`config.mk`:
```
export PLATFORM = asap7
export DESIGN_NAME = multicycle_ctrl
export DESIGN_NICKNAME = d
export VERILOG_FILES = /design/src/rtl/mc_pkg.sv /design/src/rtl/mc_ctrl_decode.sv /design/src/rtl/multicycle_ctrl.sv
export SDC_FILE = /design/constraint.sdc
export NUM_CORES = 1
export LEC_CHECK = 0
export ABC_AREA = 0
export BUFFER_PORTS_ARGS = -buffer_cell BUFx2_ASAP7_75t_R
export CAP_MARGIN = 20
export CORE_UTILIZATION = 54
export CORNER = WC
export CTS_CLUSTER_DIAMETER = 30
export CTS_CLUSTER_SIZE = 14
export DETAILED_ROUTE_END_ITERATION = 10
export GPL_ROUTABILITY_DRIVEN = 0
export PLACE_DENSITY_LB_ADDON = 0.15
export SETUP_SLACK_MARGIN = 5.0
export SLEW_MARGIN = 15
export SYNTH_ARGS = -nofsm -noshare
export SYNTH_HDL_FRONTEND = slang
export SYNTH_HIERARCHICAL = 1
export SYNTH_MINIMUM_KEEP_SIZE = 0
export SYNTH_SLANG_ARGS = --single-unit
```
`constraint.sdc`:
```
# times in ps, capacitances in fF
create_clock -name clk -period 490 [get_ports clk]
set_input_delay 49 -clock clk [delete_from_list [all_inputs] [get_ports clk]]
set_output_delay 49 -clock clk [all_outputs]
set_load 1 [all_outputs]
```
`src/rtl/mc_pkg.sv`:
```
// rtl/mc_pkg.sv - shared opcodes, state encodings and control codes for multicycle_ctrl (CTRL_IMM_EN)
package mc_pkg;

   // Instruction opcodes (IR[31:26])
   localparam logic [5:0] OP_R    = 6'b000000;
   localparam logic [5:0] OP_LW   = 6'b100011;
   localparam logic [5:0] OP_SW   = 6'b101011;
   localparam logic [5:0] OP_BEQ  = 6'b000100;
   localparam logic [5:0] OP_J    = 6'b000010;
   localparam logic [5:0] OP_ADDI = 6'b001000;

   // ALU operation codes
   localparam logic [1:0] ALU_ADD   = 2'b00;
   localparam logic [1:0] ALU_SUB   = 2'b01;
   localparam logic [1:0] ALU_FUNCT = 2'b10;
   localparam logic [1:0] ALU_ADDI  = 2'b11;

   // ALU B operand selects
   localparam logic [1:0] SRCB_REGB    = 2'b00;
   localparam logic [1:0] SRCB_FOUR    = 2'b01;
   localparam logic [1:0] SRCB_IMM     = 2'b10;
   localparam logic [1:0] SRCB_IMM_SH2 = 2'b11;

   // PC source selects
   localparam logic [1:0] PC_ALU    = 2'b00;
   localparam logic [1:0] PC_ALUOUT = 2'b01;
   localparam logic [1:0] PC_JUMP   = 2'b10;

   // State encodings; the immediate states keep their codes even when compiled out
   typedef enum logic [3:0] {
      S_FETCH    = 4'd0,
      S_DECODE   = 4'd1,
      S_MEM_ADDR = 4'd2,
      S_MEM_RD   = 4'd3,
      S_MEM_WB   = 4'd4,
      S_MEM_WR   = 4'd5,
      S_R_EXEC   = 4'd6,
      S_R_WB     = 4'd7,
      S_BRANCH   = 4'd8,
      S_JUMP     = 4'd9,
      S_IMM_EXEC = 4'd10,
      S_IMM_WB   = 4'd11
   } state_t;

   // Full set of control lines driven towards the datapath
   typedef struct packed {
      logic       ir_write;
      logic       rega_load;
      logic       regb_load;
      logic       mdr_load;
      logic       aluout_load;
      logic       mem_read;
      logic       mem_write;
      logic       iord;
      logic       reg_write;
      logic       reg_dst;
      logic       mem_to_reg;
      logic       alu_src_a;
      logic [1:0] alu_src_b;
      logic [1:0] alu_op;
      logic       pc_en;
      logic [1:0] pc_src;
   } ctrl_t;

   // Opcode to post-DECODE state; undecoded opcodes return S_FETCH
   function automatic state_t decode_target(input logic [5:0] op);
      state_t nxt;
      nxt = S_FETCH;
      case (op)
         OP_LW, OP_SW: nxt = S_MEM_ADDR;
         OP_R:         nxt = S_R_EXEC;
         OP_BEQ:       nxt = S_BRANCH;
         OP_J:         nxt = S_JUMP;
`ifdef CTRL_IMM_EN
         OP_ADDI:      nxt = S_IMM_EXEC;
`endif
         default:      nxt = S_FETCH;
      endcase
      return nxt;
   endfunction

endpackage

```
`src/rtl/mc_ctrl_decode.sv`:
```
// rtl/mc_ctrl_decode.sv - combinational state-to-control decoder (CTRL_IMM_EN)
import mc_pkg::*;

module mc_ctrl_decode (
   input  state_t cur_state,
   input  logic   mem_ready,
   input  logic   zero,
   output ctrl_t  ctrl
);

   // Moore decode: outputs follow the state, qualified only by mem_ready and zero
   always_comb begin
      ctrl = '0;
      case (cur_state)
         S_FETCH: begin
            ctrl.mem_read  = 1'b1;
            ctrl.iord      = 1'b0;
            ctrl.alu_src_a = 1'b0;
            ctrl.alu_src_b = SRCB_FOUR;
            ctrl.alu_op    = ALU_ADD;
            ctrl.pc_src    = PC_ALU;
            ctrl.ir_write  = mem_ready;
            ctrl.pc_en     = mem_ready;
         end
         S_DECODE: begin
            ctrl.rega_load   = 1'b1;
            ctrl.regb_load   = 1'b1;
            ctrl.aluout_load = 1'b1;
            ctrl.alu_src_b   = SRCB_IMM_SH2;
            ctrl.alu_op      = ALU_ADD;
         end
         S_MEM_ADDR: begin
            ctrl.alu_src_a   = 1'b1;
            ctrl.alu_src_b   = SRCB_IMM;
            ctrl.alu_op      = ALU_ADD;
            ctrl.aluout_load = 1'b1;
         end
         S_MEM_RD: begin
            ctrl.mem_read = 1'b1;
            ctrl.iord     = 1'b1;
            ctrl.mdr_load = mem_ready;
         end
         S_MEM_WB: begin
            ctrl.reg_write  = 1'b1;
            ctrl.reg_dst    = 1'b0;
            ctrl.mem_to_reg = 1'b1;
         end
         S_MEM_WR: begin
            ctrl.mem_write = 1'b1;
            ctrl.iord      = 1'b1;
         end
         S_R_EXEC: begin
            ctrl.alu_src_a   = 1'b1;
            ctrl.alu_src_b   = SRCB_REGB;
            ctrl.alu_op      = ALU_FUNCT;
            ctrl.aluout_load = 1'b1;
         end
         S_R_WB: begin
            ctrl.reg_write  = 1'b1;
            ctrl.reg_dst    = 1'b1;
            ctrl.mem_to_reg = 1'b0;
         end
         S_BRANCH: begin
            ctrl.alu_src_a = 1'b1;
            ctrl.alu_src_b = SRCB_REGB;
            ctrl.alu_op    = ALU_SUB;
            ctrl.pc_src    = PC_ALUOUT;
            ctrl.pc_en     = zero;
         end
         S_JUMP: begin
            ctrl.pc_src = PC_JUMP;
            ctrl.pc_en  = 1'b1;
         end
`ifdef CTRL_IMM_EN
         S_IMM_EXEC: begin
            ctrl.alu_src_a   = 1'b1;
            ctrl.alu_src_b   = SRCB_IMM;
            ctrl.alu_op      = ALU_ADDI;
            ctrl.aluout_load = 1'b1;
         end
         S_IMM_WB: begin
            ctrl.reg_write  = 1'b1;
            ctrl.reg_dst    = 1'b0;
            ctrl.mem_to_reg = 1'b0;
         end
`endif
         default: ctrl = '0;
      endcase
   end

endmodule

```
`src/rtl/multicycle_ctrl.sv`:
```
// rtl/multicycle_ctrl.sv - multicycle datapath control FSM (CTRL_IMM_EN enables ADDI states)
import mc_pkg::*;

module multicycle_ctrl #(
   parameter int STATE_W = 4
) (
   input  logic               clk,
   input  logic               rst_n,
   input  logic [5:0]         opcode,
   input  logic               zero,
   input  logic               mem_ready,
   output logic               ir_write,
   output logic               rega_load,
   output logic               regb_load,
   output logic               mdr_load,
   output logic               aluout_load,
   output logic               mem_read,
   output logic               mem_write,
   output logic               iord,
   output logic               reg_write,
   output logic               reg_dst,
   output logic               mem_to_reg,
   output logic               alu_src_a,
   output logic [1:0]         alu_src_b,
   output logic [1:0]         alu_op,
   output logic               pc_en,
   output logic [1:0]         pc_src,
   output logic               illegal,
   output logic [STATE_W-1:0] state
);

   state_t cur_state;
   state_t state_nxt;
   logic   illegal_q;
   logic   illegal_nxt;
   ctrl_t  dec_ctrl;
   ctrl_t  out_ctrl;

   // An undecoded opcode in DECODE is flagged for the following cycle only
   assign illegal_nxt = (cur_state == S_DECODE) && (decode_target(opcode) == S_FETCH);

   // State register and illegal pulse flag; reset abandons any instruction in flight
   always_ff @(posedge clk or negedge rst_n) begin
      if (!rst_n) begin
         cur_state <= S_FETCH;
         illegal_q <= 1'b0;
      end else begin
         cur_state <= state_nxt;
         illegal_q <= illegal_nxt;
      end
   end

   // Next-state: memory states hold until mem_ready, unused encodings fall back to FETCH
   always_comb begin
      state_nxt = S_FETCH;
      case (cur_state)
         S_FETCH:    state_nxt = mem_ready ? S_DECODE : S_FETCH;
         S_DECODE:   state_nxt = decode_target(opcode);
         S_MEM_ADDR: state_nxt = (opcode == OP_SW) ? S_MEM_WR : S_MEM_RD;
         S_MEM_RD:   state_nxt = mem_ready ? S_MEM_WB : S_MEM_RD;
         S_MEM_WB:   state_nxt = S_FETCH;
         S_MEM_WR:   state_nxt = mem_ready ? S_FETCH : S_MEM_WR;
         S_R_EXEC:   state_nxt = S_R_WB;
         S_R_WB:     state_nxt = S_FETCH;
         S_BRANCH:   state_nxt = S_FETCH;
         S_JUMP:     state_nxt = S_FETCH;
`ifdef CTRL_IMM_EN
         S_IMM_EXEC: state_nxt = S_IMM_WB;
         S_IMM_WB:   state_nxt = S_FETCH;
`endif
         default:    state_nxt = S_FETCH;
      endcase
   end

   mc_ctrl_decode u_decode (
      .cur_state (cur_state),
      .mem_ready (mem_ready),
      .zero      (zero),
      .ctrl      (dec_ctrl)
   );

   // Outputs: everything is forced low while reset is held, so no strobe survives the reset edge
   always_comb begin
      out_ctrl = '0;
      if (rst_n) begin
         out_ctrl = dec_ctrl;
      end
   end

   assign ir_write    = out_ctrl.ir_write;
   assign rega_load   = out_ctrl.rega_load;
   assign regb_load   = out_ctrl.regb_load;
   assign mdr_load    = out_ctrl.mdr_load;
   assign aluout_load = out_ctrl.aluout_load;
   assign mem_read    = out_ctrl.mem_read;
   assign mem_write   = out_ctrl.mem_write;
   assign iord        = out_ctrl.iord;
   assign reg_write   = out_ctrl.reg_write;
   assign reg_dst     = out_ctrl.reg_dst;
   assign mem_to_reg  = out_ctrl.mem_to_reg;
   assign alu_src_a   = out_ctrl.alu_src_a;
   assign alu_src_b   = out_ctrl.alu_src_b;
   assign alu_op      = out_ctrl.alu_op;
   assign pc_en       = out_ctrl.pc_en;
   assign pc_src      = out_ctrl.pc_src;
   assign illegal     = rst_n & illegal_q;
   assign state       = STATE_W'(cur_state);

endmodule

```
======== Word-level counts from Yosys, hierarchy flattened ========
Index checks and enable logic that the tools add are counted.
cells by class
  bitwise operators ....................... 1
  reduce and logical (&&, ||, !) cells .... 9
  equal/unequal tests ..................... 13
  mux-type cells .......................... 18
operators with widths
  kind                                                 count
  one-hot mux 4 bit (6 select lines)                   1
  one-hot mux 4 bit (5 select lines)                   1
  2-to-1 mux 19 bit                                    1
  equality test 4 x 3 -> 1 bit, second input constant  4
  one-hot mux 4 bit (4 select lines)                   1
  equality test 6 bit, second input constant           2
  2-to-1 mux 3 bit                                     3
  one-hot mux 3 bit (3 select lines)                   1
  equality test 4 x 2 -> 1 bit, second input constant  2
  equality test 4 bit, second input constant           2
  logical NOT 4 bit                                    2
  2-to-1 mux 1 bit                                     8
  equality test 6 x 2 -> 1 bit, second input constant  1
  equality test 6 x 3 -> 1 bit, second input constant  1
  logical NOT 6 bit                                    1
  one-hot mux 3 bit (2 select lines)                   1
  OR reduction 2 bit                                   3
  OR reduction 3 bit                                   2
  equality test 4 x 1 -> 1 bit, second input constant  1
  2-to-1 mux 2 bit                                     1
  bitwise AND 1 bit                                    1
  logical AND 1 bit                                    1
word-level totals
  logic and storage cells ................. 43
  output and inout bits ................... 24
  bits of input ports ..................... 10
  register bits ........................... 5

======== Logic depth before layout (Yosys ltp) ========
Gate-level depths: netlist of the first run.
  depth in word-level cells ............... 5
  gate-level depth with buffers ........... 6
  gate-level depth less buffers ........... 5

======== By module ========
The synthesis of the first run kept the hierarchy.
modules (own cells, without submodules)
  module           times used  sequential area each (sq um)  cells each  area each (sq um)
  multicycle_ctrl  1           1.895                         69          7.815
  mc_ctrl_decode   1           0.000                         41          3.966

======== Worst setup path before layout of the first run ========
No wires, ideal clock.
  kind .................................... register -> output
  start point ............................. register cur_state[2], in the netlist state[2]
  end point ............................... output aluout_load
  data arrival time ....................... 303.4 ps
  setup slack ............................. 137.6 ps
  required time ........................... 441.0 ps
  stages on the path, launching flop included .. 7
  buffers on the path ..................... 1
  cell sequence ........................... DFFASRHQNx1 > INVx2 > BUFx6f > NOR2x1 > AND2x2 > OA21x2 > AND2x2
RTL lines
  what                    line                   source
  from (decl)             multicycle_ctrl.sv:32  state_t cur_state;
  from (signal assigned)  multicycle_ctrl.sv:48  cur_state <= state_nxt;
  to (decl)               multicycle_ctrl.sv:16  output logic aluout_load,

==> flow_summary.yaml, run 1 <==
power:
  report.power.total_w: 0.0000415
  power_density_nw_per_um2: 2880
  power.static_leakage_nw: 206
  p_sw_share_pct: 38.4
  cell_internal_pwr_w: 0.0000254
  power.sequential.fraction_pct: 20.5
  power.combinational.fraction_pct: 54.4
  p_switching_w: 0.0000160
  power.clock.fraction_pct: 25.1
  ir_worst_vdd_v: 0.000968
job:
  max_cap_viol_count: 0
finish:
  post_route_cells_drive_above_1_share_pct: 59.6
  area.growth.synth_to_final_pct: 22.5
  post-route-util_pct: 67.7
  antenna_cells: 0
  mostFrequentLayoutCell: "BUFx2_ASAP7_75t_R"
  layout.cells.most_common_list: "BUFx2_ASAP7_75t_R, AND2x2_ASAP7_75t_R, AND3x1_ASAP7_75t_R"
  final_net_count: 152
hold_path:
  timing.hold.worst.class: "in2async"
timing:
  final_min_period_over_clock_period_pct: 95.5
  max_freq_mhz: 2140
  setup_tns_ps: 0
  grt_setup_unrepaired: "no"
  final.min_clock_period_ps: 468
  timing.slew.headroom_pct: 62.8
  clock_skew_ps: 3.77
  timing_max_transition_violations_final: 0
  max_slew.worst_pin.slew_ps: 119
  setup_viol_count_final: 0
  hold_viol_final: 0
clock_network:
  clock_tree.buffer_depth: 2
  post_cts.repair.setup_buffers: 0
  ctsRootBufferMaster: "BUFx2_ASAP7_75t_R"
  clkSlewWorstSetupHoldPaths_ps: 21
  cts.repair.resized: 0
  cts_buffers: 3
  tritoncts: "built"
  tritoncts_num_sinks: 5
  clock_tree.htree_level_count: 1
  clk_latency_ps: 53
  postCtsHoldBufs: 0
die:
  die_area_sq_um: 44.5
  die_w_um: 6.67
  pin_count: 34
  floorplan.rows: 17
  core_area_sq_um: 21.3
  die_h_um: 6.67
  initial_core_utilization_pct: 55.3
worst_setup_path:
  cpMaxStageDelayCell: "DFFASRHQNx1_ASAP7_75t_R"
  cp_top_family: "flip-flops"
  critical_path.cell_chain: "INVx2 > NOR2x1 > AND2x2 > OA21x2 > AND2x2 > BUFx2"
  timing.critical_path.arrival_ps: 419
  path_class: "reg2out"
  reg2reg_slack_ps: 129
  worstPathBufferInverterCount: 2
  worst_setup_path_end_kind: "output port"
  start_kind: "flip-flop"
  crit_path_max_incr_delay_ps: 121
  rr_worst_depth: 4
  critical_path_peak_fanout: 14
  worst_ep_required_time_ps: 441
  cell_type_with_the_highest_occurrence_count_on_the_critical_path: "AND2x2_ASAP7_75t_R"
  critical_path.reg2reg.startpoint: "state[0]"
  crit-reg2reg-capture: "state[2]"
yosys:
  synth-warning-count: 33
  syn-instance-count: 110
  seq_area_frac_synth_pct: 16.1
  syn-cell-area_sq_um: 11.8
  ys_seq_elements: 5
  synthesis.area_per_instance_sq_um: 0.107
  yosys.area.top_type: "AND2x2_ASAP7_75t_R"
  netlist.area_leader.share_pct: 20.8
  synth_area_leaders: "AND2x2_ASAP7_75t_R, DFFASRHQNx1_ASAP7_75t_R, AND3x1_ASAP7_75t_R"
  synthDistinctLibCells: 28
routing:
  detail_route.iter0.violations: 13
  route.m4.wl_um: 26
  wirelength_m2_um: 78
  wire_per_inst_um: 1.33
  dr_total_vias: 1015
  drt_drc_violations_left: 0
  dr.pass1.iters: 3
  ant_nets: 0
  vias_per_cell: 5.80
  wirelength_um: 233
  routed_wl_m3_um: 110
grt:
  grt_remaining_overflow: 0
  global_route_total_usage_across_every_layer_pct: 7.10
  first_global_vias: 1007
  wire_length_of_the_first_global_routing_pass_um: 408
  grt_start_max_net_pins: 26
run_status:
  run_status: "finished, final reports clean"
placement:
  number_of_buffer_cells_added_on_primary_ports: 33
  place.detailed.hpwl_um: 184
-- worst register-to-register path: stages, from the launching register on --
cell	delay, ps
DFFASRHQNx1_ASAP7_75t_R	123
INVx4_ASAP7_75t_R	51
AND4x2_ASAP7_75t_R	75
AND4x1_ASAP7_75t_R	51
AO221x1_ASAP7_75t_R	33
-- worst max-delay path by stage --
stage	from	end	slack, ps	cells past startpoint
2_1_floorplan	state[2]	aluout_load	138	6
3_3_place_gp	state[2]	alu_src_a	86	6
3_5_place_dp	state[2]	alu_src_a	82	6
4_1_cts	state[2]	alu_src_a	21	6
5_1_grt	state[2]	aluout_load	5	6
6_report	state[2]	alu_src_a	22	6
-- power groups by stage --
stage | sequential (W) | clock [W] | combinational, W
floorplan | 0.00000850 | 0 | 0.0000198
global placement | 0.00000863 | 0 | 0.0000225
detailed placement | 0.00000864 | 0 | 0.0000226
CTS | 0.00000852 | 0.0000106 | 0.0000227
global route | 0.00000863 | 0.0000111 | 0.0000238
finish | 0.00000852 | 0.0000104 | 0.0000226
-- cell usage after synthesis --
cell and number:
XNOR2x2_ASAP7_75t_R 1, BUFx6f_ASAP7_75t_R 4, AO32x1_ASAP7_75t_R 1, OAI21x1_ASAP7_75t_R 1
BUFx12f_ASAP7_75t_R 1, INVx4_ASAP7_75t_R 3, AO221x1_ASAP7_75t_R 1, XNOR2x1_ASAP7_75t_R 1
NAND2x1_ASAP7_75t_R 1, OA22x2_ASAP7_75t_R 1, OA211x2_ASAP7_75t_R 2, AO21x1_ASAP7_75t_R 1
OR3x1_ASAP7_75t_R 10, BUFx2_ASAP7_75t_R 5, AND2x2_ASAP7_75t_R 28, AND4x1_ASAP7_75t_R 3
INVx1_ASAP7_75t_R 9, NOR3x1_ASAP7_75t_R 1, XOR2x1_ASAP7_75t_R 1, AND4x2_ASAP7_75t_R 5
DFFASRHQNx1_ASAP7_75t_R 5, NOR2x1_ASAP7_75t_R 5, NOR2x2_ASAP7_75t_R 1, AND3x1_ASAP7_75t_R 12
AND3x2_ASAP7_75t_R 1, TIEHIx1_ASAP7_75t_R 1, INVx2_ASAP7_75t_R 2, OA21x2_ASAP7_75t_R 3
-- through the flow --
| stage | cells | worst slack (ps) | instance area (sq um) | hold slack [ps] |
|---|---|---|---|---|
| 4_1_cts | 175 | 21.0 | 14.4 | 6.50 |
| 3_5_place_dp | 171 | 82.0 | 14.1 | 70.3 |
| 5_1_grt | 175 | 5.39 | 14.4 | 8.11 |
| 6_report | 175 | 22.2 | 14.4 | 5.87 |
| 3_3_place_gp | 171 | 86.2 | 14.1 | 69.4 |
| 2_1_floorplan | 114 | 138 | 12.0 | 20.8 |
-- routing by layer --
layer / vias up / share of wire, % / GRT usage [%]
M7: - / 0 / 0
M6: 0 / 0 / 0
M5: 0 / 7.3 / 3.88
M4: 23 / 11 / 2.33
M3: 72 / 47 / 13.5
M2: 505 / 33 / 15.3
M1: 415 / - / -
-- logic make-up after synthesis --
family | Yosys count | share of synthesized area, %
DFF | 5 | 16.1
xor gates and xnor gates | 3 | 4.33
AOI/OAI and AO/OA | 10 | 9.78
other | 1 | 0.371
and+or+nand+nor | 67 | 52.6
buffers and inverters | 24 | 16.8
-- final cells by class --
cell class	count	area, sq um
Inverter	14	0.773
Sequential cell	5	1.90
Tap cell	34	0.991
Tie cell	5	0.219
Multi-Input combinational cell	80	7.86
Fill cell	139	6.88
Timing Repair Buffer	33	2.41
Clock buffer	4	0.292
-- sequential cells by signal, summed over array words and instances (netlist names) --
name,count
illegal_q,1
state,4
No activity file was read; power rests on OpenSTA's default activity.
==> inputs of run 2 (changes only) <==
--- a/config.mk
+++ b/config.mk
@@ -8,6 +8,7 @@
 export ABC_AREA = 0
 export BUFFER_PORTS_ARGS = -buffer_cell BUFx2_ASAP7_75t_R
 export CAP_MARGIN = 20
+export CORE_MARGIN = 1.2
 export CORE_UTILIZATION = 54
 export CORNER = WC
 export CTS_CLUSTER_DIAMETER = 30
==> constraint.sdc (replaced) <==
# times in ps, capacitances in fF
create_clock -name clk -period 490 [get_ports clk]
set_input_delay 49 -clock clk [delete_from_list [all_inputs] [get_ports clk]]
set_output_delay 49 -clock clk [all_outputs]
set_load 0.5 [all_outputs]
==> flow_summary.yaml, run 2 (same netlist as run 1, synthesis figures left out) <==
die:
  die_h_um: 7.07
  floorplan.rows: 16
  die_area_sq_um: 50.0
  initial_core_utilization_pct: 59.4
  pin_count: 34
  die_w_um: 7.07
  core_area_sq_um: 19.8
clock_network:
  clock_tree.htree_level_count: 1
  clk_latency_ps: 54
  ctsRootBufferMaster: "BUFx2_ASAP7_75t_R"
  tritoncts_num_sinks: 5
  cts_buffers: 3
  post_cts.repair.setup_buffers: 0
  cts.repair.resized: 0
  postCtsHoldBufs: 0
  clkSlewWorstSetupHoldPaths_ps: 19
  clock_tree.buffer_depth: 2
  tritoncts: "built"
worst_setup_path:
  reg2reg_slack_ps: 129
  worst_ep_required_time_ps: 441
  crit-reg2reg-capture: "state[2]"
  timing.critical_path.arrival_ps: 412
  rr_worst_depth: 4
  critical_path.reg2reg.startpoint: "state[0]"
  critical_path_peak_fanout: 14
  worst_setup_path_end_kind: "output port"
  path_class: "reg2out"
  start_kind: "flip-flop"
timing:
  setup_viol_count_final: 0
  setup_tns_ps: 0
  timing_max_transition_violations_final: 0
  grt_setup_unrepaired: "no"
  max_freq_mhz: 2170
  clock_skew_ps: 2.97
  final_min_period_over_clock_period_pct: 94.0
  timing.slew.headroom_pct: 62.7
  max_slew.worst_pin.slew_ps: 119
  final.min_clock_period_ps: 461
  hold_viol_final: 0
power:
  power.static_leakage_nw: 206
  power.combinational.fraction_pct: 53.6
  power.clock.fraction_pct: 25.4
  power_density_nw_per_um2: 2840
  report.power.total_w: 0.0000408
  power.sequential.fraction_pct: 21.0
  ir_worst_vdd_v: 0.000945
  p_sw_share_pct: 37.4
  p_switching_w: 0.0000152
  cell_internal_pwr_w: 0.0000253
routing:
  dr.pass1.iters: 2
  vias_per_cell: 5.84
  drt_drc_violations_left: 0
  dr_total_vias: 1010
  detail_route.iter0.violations: 22
  wirelength_um: 230
  wire_per_inst_um: 1.33
  ant_nets: 0
grt:
  grt_remaining_overflow: 0
  global_route_total_usage_across_every_layer_pct: 5.76
  first_global_vias: 936
  wire_length_of_the_first_global_routing_pass_um: 381
  grt_start_max_net_pins: 26
placement:
  place.detailed.hpwl_um: 182
  number_of_buffer_cells_added_on_primary_ports: 33
  placement.cell_area_sq_um: 14.1
finish:
  layout.cells.most_common_list: "BUFx2_ASAP7_75t_R, AND2x2_ASAP7_75t_R, AND3x1_ASAP7_75t_R"
  post_route_cells_drive_above_1_share_pct: 59.6
  area.growth.synth_to_final_pct: 22.0
  final_net_count: 152
  mostFrequentLayoutCell: "BUFx2_ASAP7_75t_R"
  largest_reg_flops: 4
  final_area_sq_um: 14.4
  antenna_cells: 0
run_status:
  run_status: "finished, final reports clean"
hold_path:
  timing.hold.worst.class: "in2async"
job:
  max_cap_viol_count: 0
==> run 2: cell counts in the layout (fill, tap and decap cells not counted) <==
No cell type changed its count.
==> run 2: routing by layer <==
metal	part of all wire (%)	GRT usage (%)	wire, um	vias to the layer above
M1	-	-	-	415
M2	39	13.3	90	503
M3	46	10.7	105	70
M4	10	1.42	23	22
M5	4.8	2.74	11	0
M6	0	0	0	0
M7	0	0	0	-
==> run 2: final cells by class <==
class	instances	area (sq um)
Multi-Input combinational cell	80	7.86
Fill cell	130	5.45
Timing Repair Buffer	33	2.41
Sequential cell	5	1.90
Tap cell	32	0.933
Inverter	14	0.773
Clock buffer	4	0.292
Tie cell	5	0.219
==> run 2: critical path, cell delays in order, from the launching register on <==
cell                     delay (ps)
DFFASRHQNx1_ASAP7_75t_R         119
INVx2_ASAP7_75t_R                64
NOR2x1_ASAP7_75t_R               43
AND2x2_ASAP7_75t_R               39
OA21x2_ASAP7_75t_R               35
AND2x2_ASAP7_75t_R               28
BUFx2_ASAP7_75t_R                28
==> run 2: power by group through the flow <==
| stage | logic, W | clock network, W | registers (W) |
|---|---|---|---|
| after CTS | 0.0000220 | 0.0000104 | 0.00000855 |
| final | 0.0000219 | 0.0000104 | 0.00000855 |
| after floorplan | 0.0000192 | 0 | 0.00000850 |
| after global routing | 0.0000233 | 0.0000110 | 0.00000861 |
| after global placement | 0.0000219 | 0 | 0.00000864 |
| after detailed placement | 0.0000220 | 0 | 0.00000867 |
==> run 2: metrics by stage <==
stage               instances  util [%]  hold WS, ps  setup slack (ps)
floorplan                 114         -         20.8               142
global placement          169      71.0         68.9              89.2
detailed placement        169      71.0         70.4              86.3
CTS                       173      72.5         8.43              27.1
global route              173      72.5         9.86              11.6
finish                    173      72.5         6.88              29.3
==> run 2: worst max-delay path by stage <==
stage,from,to,depth (start not counted)
finish,state[2],alu_src_a,6
global route,state[2],alu_src_a,6
CTS,state[2],alu_src_a,6
detailed placement,state[2],alu_src_a,6
global placement,state[2],alu_src_a,6
floorplan,state[2],aluout_load,6
==> inputs of run 3 (changes only) <==
--- a/config.mk
+++ b/config.mk
@@ -16,6 +16,7 @@
 export DETAILED_ROUTE_END_ITERATION = 10
 export GPL_ROUTABILITY_DRIVEN = 0
 export PLACE_DENSITY_LB_ADDON = 0.15
+export REMOVE_ABC_BUFFERS = 1
 export SETUP_SLACK_MARGIN = 5.0
 export SLEW_MARGIN = 15
 export SYNTH_ARGS = -nofsm -noshare
==> constraint.sdc (replaced) <==
# times in ps, capacitances in fF
create_clock -name clk -period 590 [get_ports clk]
set_input_delay 59 -clock clk [delete_from_list [all_inputs] [get_ports clk]]
set_output_delay 59 -clock clk [all_outputs]
set_load 0.5 [all_outputs]
==> flow_summary.yaml, run 3 (same netlist as run 1, synthesis figures left out) <==
placement:
  place.detailed.hpwl_um: 193
  number_of_buffer_cells_added_on_primary_ports: 33
  dp_worst_setup_slack_ps: 174
die:
  core_area_sq_um: 19.8
  die_w_um: 7.07
  initial_core_utilization_pct: 59.4
  pin_count: 34
  die_h_um: 7.07
  die_area_sq_um: 50.0
  floorplan.rows: 16
worst_setup_path:
  worst_ep_required_time_ps: 531
  critical_path.cell_chain: "INVx2 > NOR2x1 > AND2x2 > OA21x2 > AND2x2 > BUFx2"
  start_kind: "flip-flop"
  worstPathBufferInverterCount: 2
  cp_top_family: "flip-flops"
  worst_setup_path_end_kind: "output port"
  cpMaxStageDelayCell: "DFFASRHQNx1_ASAP7_75t_R"
  critical_path_peak_fanout: 14
  cell_type_with_the_highest_occurrence_count_on_the_critical_path: "AND2x2_ASAP7_75t_R"
  crit_path_max_incr_delay_ps: 120
  timing.critical_path.arrival_ps: 416
  path_class: "reg2out"
clock_network:
  clock_tree.buffer_depth: 2
  clock_tree.htree_level_count: 1
  cts_buffers: 3
  tritoncts: "built"
  post_cts.repair.setup_buffers: 0
  postCtsHoldBufs: 0
  clkSlewWorstSetupHoldPaths_ps: 20
  ctsRootBufferMaster: "BUFx2_ASAP7_75t_R"
  tritoncts_num_sinks: 5
  cts.repair.resized: 0
  clk_latency_ps: 53
routing:
  route.m4.wl_um: 29
  wirelength_um: 235
  dr_total_vias: 1029
  dr.pass1.iters: 2
  wirelength_m2_um: 88
  routed_wl_m3_um: 100
  ant_nets: 0
  detail_route.iter0.violations: 44
  wire_per_inst_um: 1.36
  vias_per_cell: 5.95
  drt_drc_violations_left: 0
timing:
  hold_viol_final: 0
  final_min_period_over_clock_period_pct: 80.4
  setup_tns_ps: 0
  layout_setup_ws_ps: 115
  setup_viol_count_final: 0
  final.min_clock_period_ps: 475
  max_slew.worst_pin.slew_ps: 124
  timing_max_transition_violations_final: 0
  grt_setup_unrepaired: "no"
  clock_skew_ps: 3.24
  timing.slew.headroom_pct: 61.4
  max_freq_mhz: 2110
finish:
  layout.cells.most_common_list: "BUFx2_ASAP7_75t_R, AND2x2_ASAP7_75t_R, AND3x1_ASAP7_75t_R"
  area.growth.synth_to_final_pct: 22.0
  mostFrequentLayoutCell: "BUFx2_ASAP7_75t_R"
  antenna_cells: 0
  post-route-util_pct: 72.5
  post_route_cells_drive_above_1_share_pct: 59.6
  final_net_count: 152
  largest_reg_flops: 4
job:
  max_cap_viol_count: 0
power:
  power.static_leakage_nw: 206
  power_density_nw_per_um2: 2360
  ir_worst_vdd_v: 0.00132
  report.power.total_w: 0.0000339
grt:
  first_global_vias: 924
  wire_length_of_the_first_global_routing_pass_um: 400
  grt_remaining_overflow: 0
  global_route_total_usage_across_every_layer_pct: 6.09
  grt_start_max_net_pins: 26
run_status:
  run_status: "finished, final reports clean"
hold_path:
  timing.hold.worst.class: "in2async"
-- run 3: cell counts in the layout (fill, tap and decap cells not counted) --
No cell type changed its count.
-- run 3: through the flow --
step,hold WS (ps),cell area [sq um],cells
floorplan,30.8,10.7,104
global placement,79.6,14.1,169
detailed placement,80.1,14.1,169
CTS,17.4,14.4,173
global route,18.2,14.4,173
finish,17.4,14.4,173
-- run 3: worst paths after layout --
| check | start | to | slack (ps) | depth (start not counted) |
|---|---|---|---|---|
| max | state[2] | alu_src_a | 115 | 6 |
| min | rst_n | state[2] | 17 | 1 |
| max reg2reg | state[0] | state[2] | 230 | 4 |
| min reg2reg | state[3] | state[1] | 131 | 1 |
| max in group asynchronous | rst_n | illegal_q | 542 | 1 |
| min in group clk | opcode[4] | state[3] | 50 | 3 |
-- run 3: worst reg2reg max path: stages (launching register included) --
cell and delay [ps]:
DFFASRHQNx1_ASAP7_75t_R 123, INVx4_ASAP7_75t_R 52, AND4x2_ASAP7_75t_R 73, AND4x1_ASAP7_75t_R 49
AO221x1_ASAP7_75t_R 33
-- run 3: per-layer routing --
layer / global-route usage [%] / up-vias / share of wire (%)
M2: 13.9 / 512 / 37
M1: - / 414 / -
M3: 10.5 / 84 / 43
M6: 0 / 0 / 0
M7: 0 / - / 0
M4: 2.17 / 19 / 12
M5: 3.50 / 0 / 7.2
-- run 3: final cells by class --
cell class	instances	area, sq um
inverters	14	0.773
well taps	32	0.933
repair buffers	33	2.41
fillers	134	5.45
flip-flops and latches	5	1.90
multi-input cells	80	7.86
clock buffers	4	0.292
tie cells	5	0.219
-- run 3: report_power, final --
group          internal (W)  switching (W)
clock network    0.00000528     0.00000330
registers        0.00000614    0.000000917
logic            0.00000962     0.00000843
